## src/rtl/apb_mbox_pkg.sv

```systemverilog
`default_nettype none
// +------------------------------------------------------------------------+
// | apb_mbox_pkg                                                           |
// | Register offsets, APB FSM states and CTRL/STATUS layouts for the       |
// | APB mailbox completer.                                                 |
// | Revision: 1.0                                                          |
// +------------------------------------------------------------------------+
package apb_mbox_pkg;

  localparam logic [31:0] c_OFF_CTRL    = 32'h00;
  localparam logic [31:0] c_OFF_STATUS  = 32'h04;
  localparam logic [31:0] c_OFF_TXDATA  = 32'h08;
  localparam logic [31:0] c_OFF_RXDATA  = 32'h0C;
  localparam logic [31:0] c_OFF_WAIT    = 32'h10;
  localparam logic [31:0] c_OFF_SCRATCH = 32'h14;

  typedef enum logic [0:0] {
    ST_IDLE   = 1'b0,
    ST_ACCESS = 1'b1
  } apb_state_e;

  typedef struct packed {
    logic ovf_clr;
    logic flush;
    logic en;
  } ctrl_t;

  typedef struct packed {
    logic [14:0] rsvd;
    logic        ovf;
    logic [7:0]  rx_level;
    logic [7:0]  tx_level;
  } status_t;

  function automatic logic [31:0] byte_merge(input logic [31:0] old_w,
                                             input logic [31:0] new_w,
                                             input logic [3:0]  strb);
    logic [31:0] res;
    for (int b = 0; b < 4; b++) begin
      res[8*b +: 8] = strb[b] ? new_w[8*b +: 8] : old_w[8*b +: 8];
    end
    return res;
  endfunction

endpackage
`default_nettype wire

```

## src/rtl/mbox_sync_fifo.sv

```systemverilog
`default_nettype none
// +------------------------------------------------------------------------+
// | mbox_sync_fifo                                                         |
// | Show-ahead synchronous FIFO with level output and synchronous flush.   |
// | Revision: 1.0                                                          |
// +------------------------------------------------------------------------+
module mbox_sync_fifo #(
  parameter int DATA_W = 32,
  parameter int DEPTH  = 8,
  localparam int AW    = $clog2(DEPTH),
  localparam int LW    = AW + 1
) (
  input  logic              clk,
  input  logic              rst_n,
  input  logic              flush_i,
  input  logic              push_i,
  input  logic [DATA_W-1:0] push_data_i,
  input  logic              pop_i,
  output logic [DATA_W-1:0] head_o,
  output logic [LW-1:0]     level_o,
  output logic              full_o,
  output logic              empty_o
);

  logic [DATA_W-1:0] mem_q [DEPTH];
  logic [AW-1:0]     wr_ptr_q;
  logic [AW-1:0]     rd_ptr_q;
  logic [LW-1:0]     level_q;
  logic              w_do_push;
  logic              w_do_pop;

  assign full_o  = (level_q == LW'(DEPTH));
  assign empty_o = (level_q == '0);
  assign level_o = level_q;
  assign head_o  = mem_q[rd_ptr_q];

  // A pop frees a slot in the same cycle, so a full FIFO may accept a push alongside it.
  assign w_do_pop  = pop_i && !empty_o && !flush_i;
  assign w_do_push = push_i && (!full_o || w_do_pop) && !flush_i;

  always_ff @(posedge clk or negedge rst_n) begin
    if (!rst_n) begin
      wr_ptr_q <= '0;
      rd_ptr_q <= '0;
      level_q  <= '0;
    end else if (flush_i) begin
      wr_ptr_q <= '0;
      rd_ptr_q <= '0;
      level_q  <= '0;
    end else begin
      if (w_do_push) wr_ptr_q <= wr_ptr_q + AW'(1);
      if (w_do_pop)  rd_ptr_q <= rd_ptr_q + AW'(1);
      if (w_do_push && !w_do_pop)      level_q <= level_q + LW'(1);
      else if (w_do_pop && !w_do_push) level_q <= level_q - LW'(1);
    end
  end

  always_ff @(posedge clk) begin
    if (w_do_push) mem_q[wr_ptr_q] <= push_data_i;
  end

endmodule
`default_nettype wire

```

## src/rtl/apb_mbox_completer.sv

```systemverilog
`default_nettype none
// +------------------------------------------------------------------------+
// | apb_mbox_completer                                                     |
// | APB3 completer with TX/RX mailbox FIFOs and programmable wait states.  |
// | Option: APB_MBOX_PSTRB_EN adds PSTRB byte-lane write strobes.          |
// | Revision: 1.0                                                          |
// +------------------------------------------------------------------------+
module apb_mbox_completer
  import apb_mbox_pkg::*;
#(
  parameter int          ADDR_W       = 12,
  parameter int          FIFO_DEPTH   = 8,
  parameter int unsigned DEFAULT_WAIT = 0
) (
  input  logic        PCLK,
  input  logic        PRESETn,
  input  logic        PSEL,
  input  logic        PENABLE,
  input  logic        PWRITE,
  input  logic [31:0] PADDR,
  input  logic [31:0] PWDATA,
`ifdef APB_MBOX_PSTRB_EN
  input  logic [3:0]  PSTRB,
`endif
  output logic        PREADY,
  output logic [31:0] PRDATA,
  output logic        PSLVERR,
  output logic        tx_valid,
  output logic [31:0] tx_data,
  input  logic        tx_ready,
  input  logic        rx_valid,
  input  logic [31:0] rx_data,
  output logic        rx_ready
);

  localparam int          LVL_W       = $clog2(FIFO_DEPTH) + 1;
  localparam logic [31:0] c_ADDR_MASK = (ADDR_W >= 32) ? 32'hFFFF_FFFF
                                                       : ((32'd1 << ADDR_W) - 32'd1);

  apb_state_e  state_q, state_d;
  logic [3:0]  cnt_q, cnt_d;
  logic        pready_q, pready_d;
  logic [31:0] prdata_q, prdata_d;
  logic        pslverr_q, pslverr_d;
  ctrl_t       ctrl_q, ctrl_d;
  logic        ovf_q, ovf_d;
  logic [3:0]  wait_q, wait_d;
  logic [31:0] scratch_q, scratch_d;

  logic [3:0]       w_strb;
  logic [31:0]      w_addr;
  logic [31:0]      w_rdata;
  logic             w_err;
  logic             w_commit;
  logic             w_tx_push;
  logic             w_rx_pop;
  logic [7:0]       w_ctrl_byte;
  logic [7:0]       w_wait_byte;
  ctrl_t            w_ctrl_wr;
  status_t          w_status;
  logic [LVL_W-1:0] w_tx_level;
  logic [LVL_W-1:0] w_rx_level;
  logic             w_tx_full, w_tx_empty;
  logic             w_rx_full, w_rx_empty;
  logic [31:0]      w_rx_head;
  logic             w_unused;

`ifdef APB_MBOX_PSTRB_EN
  assign w_strb = PSTRB;
`else
  assign w_strb = 4'hF;
`endif

  assign w_addr      = PADDR & c_ADDR_MASK;
  assign w_ctrl_byte = w_strb[0] ? PWDATA[7:0] : {5'b0, ctrl_q};
  assign w_wait_byte = w_strb[0] ? PWDATA[7:0] : {4'b0, wait_q};
  assign w_ctrl_wr   = ctrl_t'(w_ctrl_byte[2:0]);
  assign w_unused    = ^{PADDR, w_ctrl_byte[7:3], w_wait_byte[7:4]};

  assign PREADY   = pready_q;
  assign PRDATA   = prdata_q;
  assign PSLVERR  = pslverr_q;
  assign tx_valid = !w_tx_empty;
  assign rx_ready = !w_rx_full && ctrl_q.en;

  // Read data and error are decoded live; the FSM captures them on the edge PREADY rises.
  always_comb begin
    w_err    = 1'b0;
    w_rdata  = '0;
    w_status = '0;
    w_status.ovf      = ovf_q;
    w_status.rx_level = 8'(w_rx_level);
    w_status.tx_level = 8'(w_tx_level);
    case (w_addr)
      c_OFF_CTRL:    w_rdata = 32'(ctrl_q);
      c_OFF_STATUS:  begin w_err = PWRITE; w_rdata = w_status; end
      c_OFF_TXDATA:  w_err = !PWRITE || w_tx_full || (w_strb != 4'hF);
      c_OFF_RXDATA:  begin w_err = PWRITE || w_rx_empty; w_rdata = w_rx_head; end
      c_OFF_WAIT:    w_rdata = 32'(wait_q);
      c_OFF_SCRATCH: w_rdata = scratch_q;
      default:       w_err = 1'b1;
    endcase
    if (PWRITE || w_err) w_rdata = '0;
  end

  always_comb begin
    state_d   = state_q;
    cnt_d     = cnt_q;
    pready_d  = pready_q;
    prdata_d  = prdata_q;
    pslverr_d = pslverr_q;
    w_commit  = 1'b0;
    case (state_q)
      ST_IDLE: begin
        if (PSEL && !PENABLE) begin
          state_d  = ST_ACCESS;
          cnt_d    = wait_q;
          pready_d = (wait_q == 4'd0);
          if (wait_q == 4'd0) begin
            prdata_d  = w_rdata;
            pslverr_d = w_err;
          end
        end
      end
      ST_ACCESS: begin
        if (!PSEL) begin
          state_d   = ST_IDLE;
          cnt_d     = 4'd0;
          pready_d  = 1'b0;
          prdata_d  = '0;
          pslverr_d = 1'b0;
        end else if (!pready_q) begin
          cnt_d = cnt_q - 4'd1;
          if (cnt_q == 4'd1) begin
            pready_d  = 1'b1;
            prdata_d  = w_rdata;
            pslverr_d = w_err;
          end
        end else if (PENABLE) begin
          w_commit  = 1'b1;
          state_d   = ST_IDLE;
          pready_d  = 1'b0;
          prdata_d  = '0;
          pslverr_d = 1'b0;
        end
      end
      default: state_d = ST_IDLE;
    endcase
  end

  always_comb begin
    ctrl_d         = ctrl_q;
    ctrl_d.flush   = 1'b0;
    ctrl_d.ovf_clr = 1'b0;
    ovf_d          = ovf_q;
    wait_d         = wait_q;
    scratch_d      = scratch_q;
    w_tx_push      = 1'b0;
    w_rx_pop       = 1'b0;
    if (w_commit && !pslverr_q) begin
      if (PWRITE) begin
        case (w_addr)
          c_OFF_CTRL: begin
            ctrl_d.en    = w_ctrl_wr.en;
            ctrl_d.flush = w_ctrl_wr.flush;
            if (w_ctrl_wr.ovf_clr) ovf_d = 1'b0;
          end
          c_OFF_TXDATA:  w_tx_push = 1'b1;
          c_OFF_WAIT:    wait_d    = w_wait_byte[3:0];
          c_OFF_SCRATCH: scratch_d = byte_merge(scratch_q, PWDATA, w_strb);
          default: ;
        endcase
      end else if (w_addr == c_OFF_RXDATA) begin
        w_rx_pop = 1'b1;
      end
    end
    if (rx_valid && w_rx_full && ctrl_q.en) ovf_d = 1'b1;
  end

  always_ff @(posedge PCLK or negedge PRESETn) begin
    if (!PRESETn) begin
      state_q   <= ST_IDLE;
      cnt_q     <= 4'd0;
      pready_q  <= 1'b0;
      prdata_q  <= '0;
      pslverr_q <= 1'b0;
      ctrl_q    <= '0;
      ovf_q     <= 1'b0;
      wait_q    <= 4'(DEFAULT_WAIT);
      scratch_q <= '0;
    end else begin
      state_q   <= state_d;
      cnt_q     <= cnt_d;
      pready_q  <= pready_d;
      prdata_q  <= prdata_d;
      pslverr_q <= pslverr_d;
      ctrl_q    <= ctrl_d;
      ovf_q     <= ovf_d;
      wait_q    <= wait_d;
      scratch_q <= scratch_d;
    end
  end

  mbox_sync_fifo #(
    .DATA_W (32),
    .DEPTH  (FIFO_DEPTH)
  ) u_tx_fifo (
    .clk         (PCLK),
    .rst_n       (PRESETn),
    .flush_i     (ctrl_q.flush),
    .push_i      (w_tx_push),
    .push_data_i (PWDATA),
    .pop_i       (tx_valid && tx_ready),
    .head_o      (tx_data),
    .level_o     (w_tx_level),
    .full_o      (w_tx_full),
    .empty_o     (w_tx_empty)
  );

  mbox_sync_fifo #(
    .DATA_W (32),
    .DEPTH  (FIFO_DEPTH)
  ) u_rx_fifo (
    .clk         (PCLK),
    .rst_n       (PRESETn),
    .flush_i     (ctrl_q.flush),
    .push_i      (rx_valid && rx_ready),
    .push_data_i (rx_data),
    .pop_i       (w_rx_pop),
    .head_o      (w_rx_head),
    .level_o     (w_rx_level),
    .full_o      (w_rx_full),
    .empty_o     (w_rx_empty)
  );

endmodule
`default_nettype wire

```

## config.mk

```make
export PLATFORM = ihp-sg13g2
export DESIGN_NAME = apb_mbox_completer
export DESIGN_NICKNAME = d
export VERILOG_FILES = /design/src/rtl/apb_mbox_pkg.sv /design/src/rtl/mbox_sync_fifo.sv /design/src/rtl/apb_mbox_completer.sv
export SDC_FILE = /design/constraint.sdc
export NUM_CORES = 1
export LEC_CHECK = 0
export BUFFER_PORTS_ARGS = -buffer_cell sg13g2_buf_4
export CAP_MARGIN = 5
export CORE_UTILIZATION = 50
export DETAILED_ROUTE_END_ITERATION = 8
export GPL_TIMING_DRIVEN = 0
export MAX_ROUTING_LAYER = Metal4
export PLACE_DENSITY = 0.7
export SETUP_SLACK_MARGIN = 0.15
export SLEW_MARGIN = 10
export SYNTH_ARGS = -nofsm -noshare
export SYNTH_HDL_FRONTEND = slang
export SYNTH_SLANG_ARGS = --single-unit
export TNS_END_PERCENT = 30
```

## constraint.sdc

```tcl
create_clock -name PCLK -period 1.8 [get_ports PCLK]
set_input_delay 0.27 -clock PCLK [delete_from_list [all_inputs] [get_ports PCLK]]
set_output_delay 0.27 -clock PCLK [all_outputs]
set_load 0.05 [all_outputs]
```

==> results.rst, run 1 <==
.. list-table::
   :header-rows: 1

   * - Metric
     - Value
   * - Number of max-fanout violations in the final report
     - 1
   * - Slowest CP cell
     - sg13g2_mux4_1
   * - Kind of launch point of the worst setup path
     - flip-flop
   * - Number of well taps
     - 0
   * - Via count normalized by instance count
     - 6.138
   * - Cell repeated most along the worst path
     - sg13g2_buf_16
   * - Final setup skew
     - 0.01006 ns
   * - Effective utilization at floorplan
     - 50.75%
   * - Endpoint of the worst hold path
     - state_q
   * - I/O pin total
     - 171
   * - Unrepaired setup endpoints after global routing
     - true
   * - Post-route clock period utilization
     - 94.83%
   * - Leading register cell type out of synthesis
     - sg13g2_dfrbpq_1
   * - Buffers added on ports
     - 83
   * - Yosys warning count
     - 1
   * - Status
     - finished, violations left
   * - Worst Path Arrival
     - 1.44 ns
   * - CTS Root Cell
     - sg13g2_buf_16
   * - FMAX
     - 585.9 MHz
   * - Antenna fix cells
     - 0
   * - Clock tree from TritonCTS
     - done
   * - TNS Setup
     - 0 ns
   * - CTS sink count
     - 610
   * - Nets
     - 2,926
   * - Post-CTS clock slew at the launch and capture registers of the worst setup and hold paths
     - 0.03 ns
   * - Post-route insts no fill
     - 2,825
   * - End-of-flow core utilization
     - 64.43%
   * - # Max-Cap Violations
     - 0
   * - Violations in the final reports
     - max-fanout violations
   * - Average cell area after synthesis
     - 26.79 um2
   * - R2r setup slk
     - 0.10 ns
   * - Detailed-route via count
     - 17,340
   * - Max VDD drop
     - 14.99 mV
   * - Floorplan die height
     - 356.9 um
   * - Worst hold stages
     - 2
   * - Source-to-sink clock delay at the later pin of the worst-skew pair
     - 0.34 ns
   * - Depth of the most critical reg-to-reg path
     - 12
   * - Post-synthesis to final-layout area growth
     - 26.97%
   * - Total design power
     - 0.03508 W
   * - Max-slew headroom at the worst pin
     - 78.73%
   * - Reg2reg start
     - state_q
   * - Final-report max-slew violation count
     - 0
   * - Seq/Total Area, Yosys
     - 57.67%
   * - Data required, critical path
     - 1.53 ns
   * - Number of hold-slack violations in the final timing report
     - 0
   * - Min-delay src
     - PENABLE
   * - Netlist cell types
     - 37
   * - Wire length of the first global-routing pass
     - 156.4 mm
   * - Pin count of the biggest net entering global routing
     - 17
   * - X dimension of the die
     - 356.9 um
   * - GPL Wtd Cong
     - 0.6236
   * - Level count of the clock H-tree
     - 4
   * - Number of instances in the synthesized netlist
     - 1,934
   * - Detailed-routing iteration count for the pre-antenna-repair pass
     - 4
   * - Core Area
     - 0.1021 mm2
   * - CP peak stage delay
     - 0.23 ns
   * - Peak fanout along the critical path
     - 8
   * - Areal power density over the cells
     - 533.1 mW/mm2
   * - Detailed-route wire length
     - 108.6 mm
   * - Detailed router's first-iteration violation count
     - 826
   * - Post-Syn Area
     - 0.05182 mm2
   * - Fraction of synthesized cell area taken by the top area cell type
     - 57.67%
   * - Maximum count of clock buffers along a single path
     - 3
   * - Number of antenna violations at the first check in global routing
     - 0
   * - Category of the most critical setup path
     - flip-flop to output pin
   * - Placed cell count
     - 2,682
   * - Detailed placement HPWL
     - 82.41 mm
   * - Area enclosed by the die boundary
     - 0.1274 mm2
   * - Synth Register Bits
     - 610
   * - CTS buffer count
     - 94
   * - GR Overflow Total
     - 0
   * - Reg-to-reg endpoint
     - u_tx_fifo.mem_q[4][1]
   * - Cell types with the largest area share after synthesis
     - sg13g2_dfrbpq_1 (58%), sg13g2_mux2_1 (22%), sg13g2_mux4_1 (9.2%), sg13g2_buf_1 (1.9%), sg13g2_o21ai_1 (1.1%)
   * - Static power due to leakage
     - 2870 nW
   * - Site row count
     - 84
   * - Number of global-route vias before repair
     - 19,000
   * - Crit path cell chain
     - buf_2, buf_8, buf_16, buf_16, buf_16, mux4_1, mux2_2, buf_8
   * - Measured slew at the worst slew-check pin
     - 0.5334 ns
   * - Crit path time final
     - 1.707 ns
   * - Antenna Nets Post-Route
     - 0
   * - Hold-fix buffers, CTS
     - 0
   * - Tightest Hold Check Type
     - input pin to flip-flop
   * - Cell taking the most area after synthesis
     - sg13g2_dfrbpq_1
   * - Detailed-route DRC error count
     - 0
   * - Final setup violation count
     - 0
   * - Ratio of cells with drive above 1 in the final layout
     - 15.82%
   * - Overall track demand over capacity in global routing
     - 15.08%
   * - Endpoint type of the worst setup path
     - output pin
   * - Mean routed wirelength per cell
     - 38.44 um
   * - Filler cell count in the final layout
     - 4,368
-- sequential cells by signal (all words and copies together), names as in the netlist --
register	flops
u_rx_fifo.rd_ptr_q	3
u_tx_fifo.level_o	4
scratch_q	32
u_tx_fifo.mem_q	256
state_q	1
cnt_q	4
PREADY	1
u_rx_fifo.level_o	4
PRDATA	32
wait_q	4
PSLVERR	1
u_tx_fifo.wr_ptr_q	3
u_tx_fifo.rd_ptr_q	3
ovf_q	1
u_rx_fifo.wr_ptr_q	3
ctrl_q	2
u_rx_fifo.mem_q	256
-- final cells by class --
type	instances	area, um2	area share (%)
Buffer	228	3355	5.099
Clock buffer	98	4445	6.756
Inverter	16	92.53	0.1406
Multi-Input combinational cell	1079	19310	29.35
Sequential cell	610	29890	45.43
Tie cell	512	3716	5.648
Timing Repair Buffer	282	4984	7.575
-- kinds of logic after synthesis --
group / synth area share, %
xor+xnor: 0.4202
compound gates: 2.389
mux: 30.87
flops: 57.67
buf+inv: 5.196
simple gates: 3.445
other cells: 0.01401
-- where the power goes --
part           internal, W  switching (W)  total (W)
clock network      0.00790        0.00408     0.0120
registers           0.0185      0.0000298     0.0185
logic              0.00289        0.00169    0.00457
total               0.0293        0.00580     0.0351
-- synthesized netlist by cell type (all sizes together) (6+ instances only) --
| cell | n |
|---|---|
| a21oi | 12 |
| a22oi | 40 |
| nor2 | 40 |
| buf | 228 |
| mux2 | 619 |
| nand2b | 19 |
| inv | 16 |
| and2 | 7 |
| xor2 | 9 |
| nor4 | 8 |
| mux4 | 125 |
| o21ai | 60 |
| nor3 | 20 |
| nor2b | 9 |
| nand3 | 14 |
| a221oi | 6 |
| xnor2 | 6 |
| nand2 | 61 |
| dfrbpq | 610 |
-- critical path, delay by kind of cell (launching register included) --
family	cells	cell delay [ns]
muxes	2	0.41
buffers and inverters	6	0.51
DFF	1	0.17
-- metrics by stage --
step	setup WS [ns]	hold slack, ns	area (um2)
after detailed placement	-0.5005	0.2791	57850
after floorplan	0.2062	0.2711	55530
after global routing	-0.02982	0.06274	65790
after global placement	-0.1805	0.2782	56730
final	0.09313	0.1084	65790
after CTS	0.01557	0.06875	63990
-- metal layers --
layer	global-route usage (%)	vias up	share of wire (%)	routed length (um)
Metal2	25.21	8211	51	55550
Metal4	0.1324	0	1.5	1603
Metal3	18.92	225	47	51450
Metal1	-	8905	-	-
Metal5	-	-	0	0
-- cells in the final DEF, fill, tap and decap left out, types with 36 or more instances in the layout --
cell,count
sg13g2_buf_1,200
sg13g2_buf_4,90
sg13g2_tiehi,512
sg13g2_nor2_1,36
sg13g2_nand2_1,57
sg13g2_mux2_1,610
sg13g2_buf_16,168
sg13g2_buf_2,78
sg13g2_a22oi_1,40
sg13g2_buf_8,72
sg13g2_dfrbpq_1,606
sg13g2_mux4_1,125
sg13g2_o21ai_1,60
-- repair_timing --
| item | CTS | global route |
|---|---|---|
| resized for setup | 234 | 165 |
| endpoints found under the setup margin | 503 | 501 |
| setup buffers | 26 | 19 |
| pin swaps | 5 | 18 |
-- how the worst max path moves through the flow --
| stage | from | endpoint |
|---|---|---|
| 2_1_floorplan | PREADY | u_tx_fifo.mem_q[7][10] |
| 3_3_place_gp | u_tx_fifo.rd_ptr_q[0] | tx_data[28] |
| 3_5_place_dp | u_tx_fifo.rd_ptr_q[2] | tx_data[21] |
| 4_1_cts | u_rx_fifo.level_o[0] | u_rx_fifo.mem_q[6][13] |
| 5_1_grt | u_tx_fifo.rd_ptr_q[2] | tx_data[29] |
| 6_report | u_tx_fifo.rd_ptr_q[2] | tx_data[30] |
No activity file was read; power rests on OpenSTA's default activity.
==> inputs of run 2 (changes only) <==
--- a/config.mk
+++ b/config.mk
@@ -7,11 +7,13 @@
 export LEC_CHECK = 0
 export BUFFER_PORTS_ARGS = -buffer_cell sg13g2_buf_4
 export CAP_MARGIN = 5
-export CORE_UTILIZATION = 50
+export CELL_PAD_IN_SITES_DETAIL_PLACEMENT = 0
+export CELL_PAD_IN_SITES_GLOBAL_PLACEMENT = 2
+export CORE_UTILIZATION = 46
 export DETAILED_ROUTE_END_ITERATION = 8
 export GPL_TIMING_DRIVEN = 0
 export MAX_ROUTING_LAYER = Metal4
-export PLACE_DENSITY = 0.7
+export PLACE_DENSITY_LB_ADDON = 0.1
 export SETUP_SLACK_MARGIN = 0.15
 export SLEW_MARGIN = 10
 export SYNTH_ARGS = -nofsm -noshare
==> results.rst, run 2 (synthesis gave the netlist of run 1 again) <==
.. list-table::
   :header-rows: 1

   * - Metric
     - Value
   * - Category of the most critical setup path
     - flip-flop to flip-flop
   * - Post-synthesis to final-layout area growth
     - 26.73%
   * - Number of hold-slack violations in the final timing report
     - 0
   * - Detailed-route via count
     - 17,190
   * - Reg2reg start
     - state_q
   * - CP peak stage delay
     - 0.20 ns
   * - Antenna fix cells
     - 0
   * - Violations in the final reports
     - max-fanout violations, negative setup slack
   * - Crit path time final
     - 1.803 ns
   * - Maximum count of clock buffers along a single path
     - 3
   * - Depth of the most critical reg-to-reg path
     - 23
   * - R2r setup slk
     - -0.003 ns
   * - Design Area, Final
     - 0.06567 mm2
   * - Status
     - finished, violations left
   * - Antenna Nets Post-Route
     - 0
   * - Detailed-route wire length
     - 109.0 mm
   * - I/O pin total
     - 171
   * - Data required, critical path
     - 2.02 ns
   * - GPL Wtd Cong
     - 0.5907
   * - Final WS setup
     - -0.002708 ns
   * - Site row count
     - 88
   * - Final setup skew
     - 0.008958 ns
   * - Core Area
     - 0.1114 mm2
   * - Place WS
     - -0.5924 ns
   * - Most common library cell in the layout ignoring fill and taps
     - sg13g2_mux2_1
   * - Area enclosed by the die boundary
     - 0.1374 mm2
   * - Kind of cell adding the most delay to the critical path
     - buffers and inverters
   * - Crit path cell chain
     - buf_16, nand2_2, buf_1, buf_1, buf_1, buf_1, buf_1, buf_1, buf_1, buf_1, buf_1, buf_1, buf_1, buf_1, buf_1, buf_1, buf_1, buf_1, buf_2, buf_2, o21ai_1, nand2_1, nand3_1
   * - Endpoint type of the worst setup path
     - flip-flop
   * - Largest registers ranked by flip-flop count
     - u_rx_fifo.mem_q (256), u_tx_fifo.mem_q (256)
   * - Final setup violation count
     - 1
   * - Post-CTS clock slew at the launch and capture registers of the worst setup and hold paths
     - 0.03 ns
   * - CTS buffer count
     - 94
   * - Clock tree from TritonCTS
     - done
   * - Effective utilization at floorplan
     - 46.50%
   * - Measured slew at the worst slew-check pin
     - 0.4412 ns
   * - Capturing element of the worst setup path
     - cnt_q[1]
   * - Level count of the clock H-tree
     - 4
   * - Static power due to leakage
     - 3411 nW
   * - X dimension of the die
     - 370.6 um
   * - Via count normalized by instance count
     - 6.031
   * - Detailed-route DRC error count
     - 0
   * - Slowest CP cell
     - sg13g2_dfrbpq_2
   * - Post-route clock period utilization
     - 100.2%
   * - Number of global-route vias before repair
     - 19,360
   * - Ratio of cells with drive above 1 in the final layout
     - 16.24%
   * - Areal power density over the cells
     - 536.3 mW/mm2
   * - Floorplan die height
     - 370.6 um
   * - GR Overflow Total
     - 0
   * - Placed cell areas
     - 0.05786 mm2
   * - Buffers and inverters on the worst path
     - 19
   * - Peak fanout along the critical path
     - 2
   * - Unrepaired setup endpoints after global routing
     - true
   * - Overall track demand over capacity in global routing
     - 14.22%
   * - Cell repeated most along the worst path
     - sg13g2_buf_1
   * - Source-to-sink clock delay at the later pin of the worst-skew pair
     - 0.34 ns
   * - Number of well taps
     - 0
   * - Detailed-routing iteration count for the pre-antenna-repair pass
     - 4
   * - Wire length of the first global-routing pass
     - 158.7 mm
   * - Kind of launch point of the worst setup path
     - flip-flop
   * - Mean routed wirelength per cell
     - 38.24 um
   * - CTS Root Cell
     - sg13g2_buf_16
   * - FMAX
     - 554.7 MHz
   * - Hold-fix buffers, CTS
     - 0
   * - Max-slew headroom at the worst pin
     - 82.40%
   * - Detailed router's first-iteration violation count
     - 642
   * - Tightest Hold Check Type
     - input pin to flip-flop
   * - # Max-Cap Violations
     - 0
   * - Max VDD drop
     - 12.90 mV
   * - Launching instance or port of the critical path
     - state_q
   * - Detailed placement HPWL
     - 84.38 mm
   * - Nets
     - 2,952
   * - Buffers added on ports
     - 83
   * - Worst Path Arrival
     - 2.02 ns
   * - Reg-to-reg endpoint
     - cnt_q[1]
   * - Number of antenna violations at the first check in global routing
     - 0
   * - CTS sink count
     - 610
   * - Worst hold stages
     - 2
   * - Top library cells by usage in the layout, fill and taps aside
     - sg13g2_mux2_1 (610), sg13g2_dfrbpq_1 (607), sg13g2_tiehi (512), sg13g2_buf_1 (209), sg13g2_buf_16 (151)
   * - Pin count of the biggest net entering global routing
     - 17
   * - Final-report max-slew violation count
     - 0
   * - Worst path depth
     - 23
   * - Number of max-fanout violations in the final report
     - 1
[run 2: cell types whose count changed in the layout (fill, tap and decap cells not counted), sizes merged]
cell | before | now
buf | 608 | 634
[run 2: metrics by stage]
| step | setup TNS [ns] | std cells | total power, W | hold slack, ns | util (%) |
|---|---|---|---|---|---|
| floorplan | 0 | 2445 | 0.02130 | 0.2711 | - |
| global placement | -10.26 | 2528 | 0.02204 | 0.2802 | 50.91 |
| detailed placement | -107.92 | 2683 | 0.02220 | 0.2816 | 51.92 |
| CTS | -0.02387 | 2829 | 0.03505 | 0.04219 | 58.15 |
| global route | -2.450 | 2851 | 0.03604 | 0.03254 | 58.92 |
| finish | -0.002708 | 2851 | 0.03522 | 0.09771 | 58.92 |
[run 2: where the power goes]
group | switching (W) | internal, W
Sequential | 0.0000218 | 0.0185
Clock | 0.00411 | 0.00790
Combinational | 0.00175 | 0.00294
Total | 0.00589 | 0.0293
[run 2: worst min path at each step]
stage / slack (ns) / start / to
finish: 0.1 / PENABLE / state_q
CTS: 0.04 / PSEL / state_q
floorplan: 0.27 / cnt_q[3] / cnt_q[3]
detailed placement: 0.28 / PRDATA[4] / PRDATA[4]
global placement: 0.28 / PRDATA[4] / PRDATA[4]
global route: 0.03 / PENABLE / state_q
[run 2: area by class of cell]
cell class                      instances  area, um2
Buffer                                228       3130
Clock buffer                           98       4445
Sequential cell                       610      29890
Inverter                               16      94.35
Tie cell                              512       3716
Timing Repair Buffer                  308       5100
Multi-Input combinational cell       1079      19290
Fill cell                            5300      45780
[run 2: layer usage]
layer   vias up  share of wire [%]  wire length [um]  global-route usage [%]
Metal5        -                  0                 0                       -
Metal4        0                1.1              1202                  0.1194
Metal3      151                 46             50160                   17.29
Metal2     8075                 53             57660                   24.47
Metal1     8967                  -                 -                       -
[run 2: worst reg2reg max path, stage by stage (launching register included)]
cell and delay (ns):
sg13g2_dfrbpq_2 0.20, sg13g2_buf_16 0.07, sg13g2_nand2_2 0.04, sg13g2_buf_1 0.07, sg13g2_buf_1 0.06, sg13g2_buf_1 0.06
sg13g2_buf_1 0.07, sg13g2_buf_1 0.08, sg13g2_buf_1 0.07, sg13g2_buf_1 0.06, sg13g2_buf_1 0.06, sg13g2_buf_1 0.07
sg13g2_buf_1 0.07, sg13g2_buf_1 0.06, sg13g2_buf_1 0.06, sg13g2_buf_1 0.06, sg13g2_buf_1 0.06, sg13g2_buf_1 0.06
sg13g2_buf_1 0.06, sg13g2_buf_2 0.07, sg13g2_buf_2 0.08, sg13g2_o21ai_1 0.09, sg13g2_nand2_1 0.06, sg13g2_nand3_1 0.04
[run 2: what timing repair did]
item,CTS,global route
gates resized for setup,313,78
pin swaps,18,12
endpoints found under the hold margin,0,0
setup buffers,48,22
setup endpoints to repair,532,513
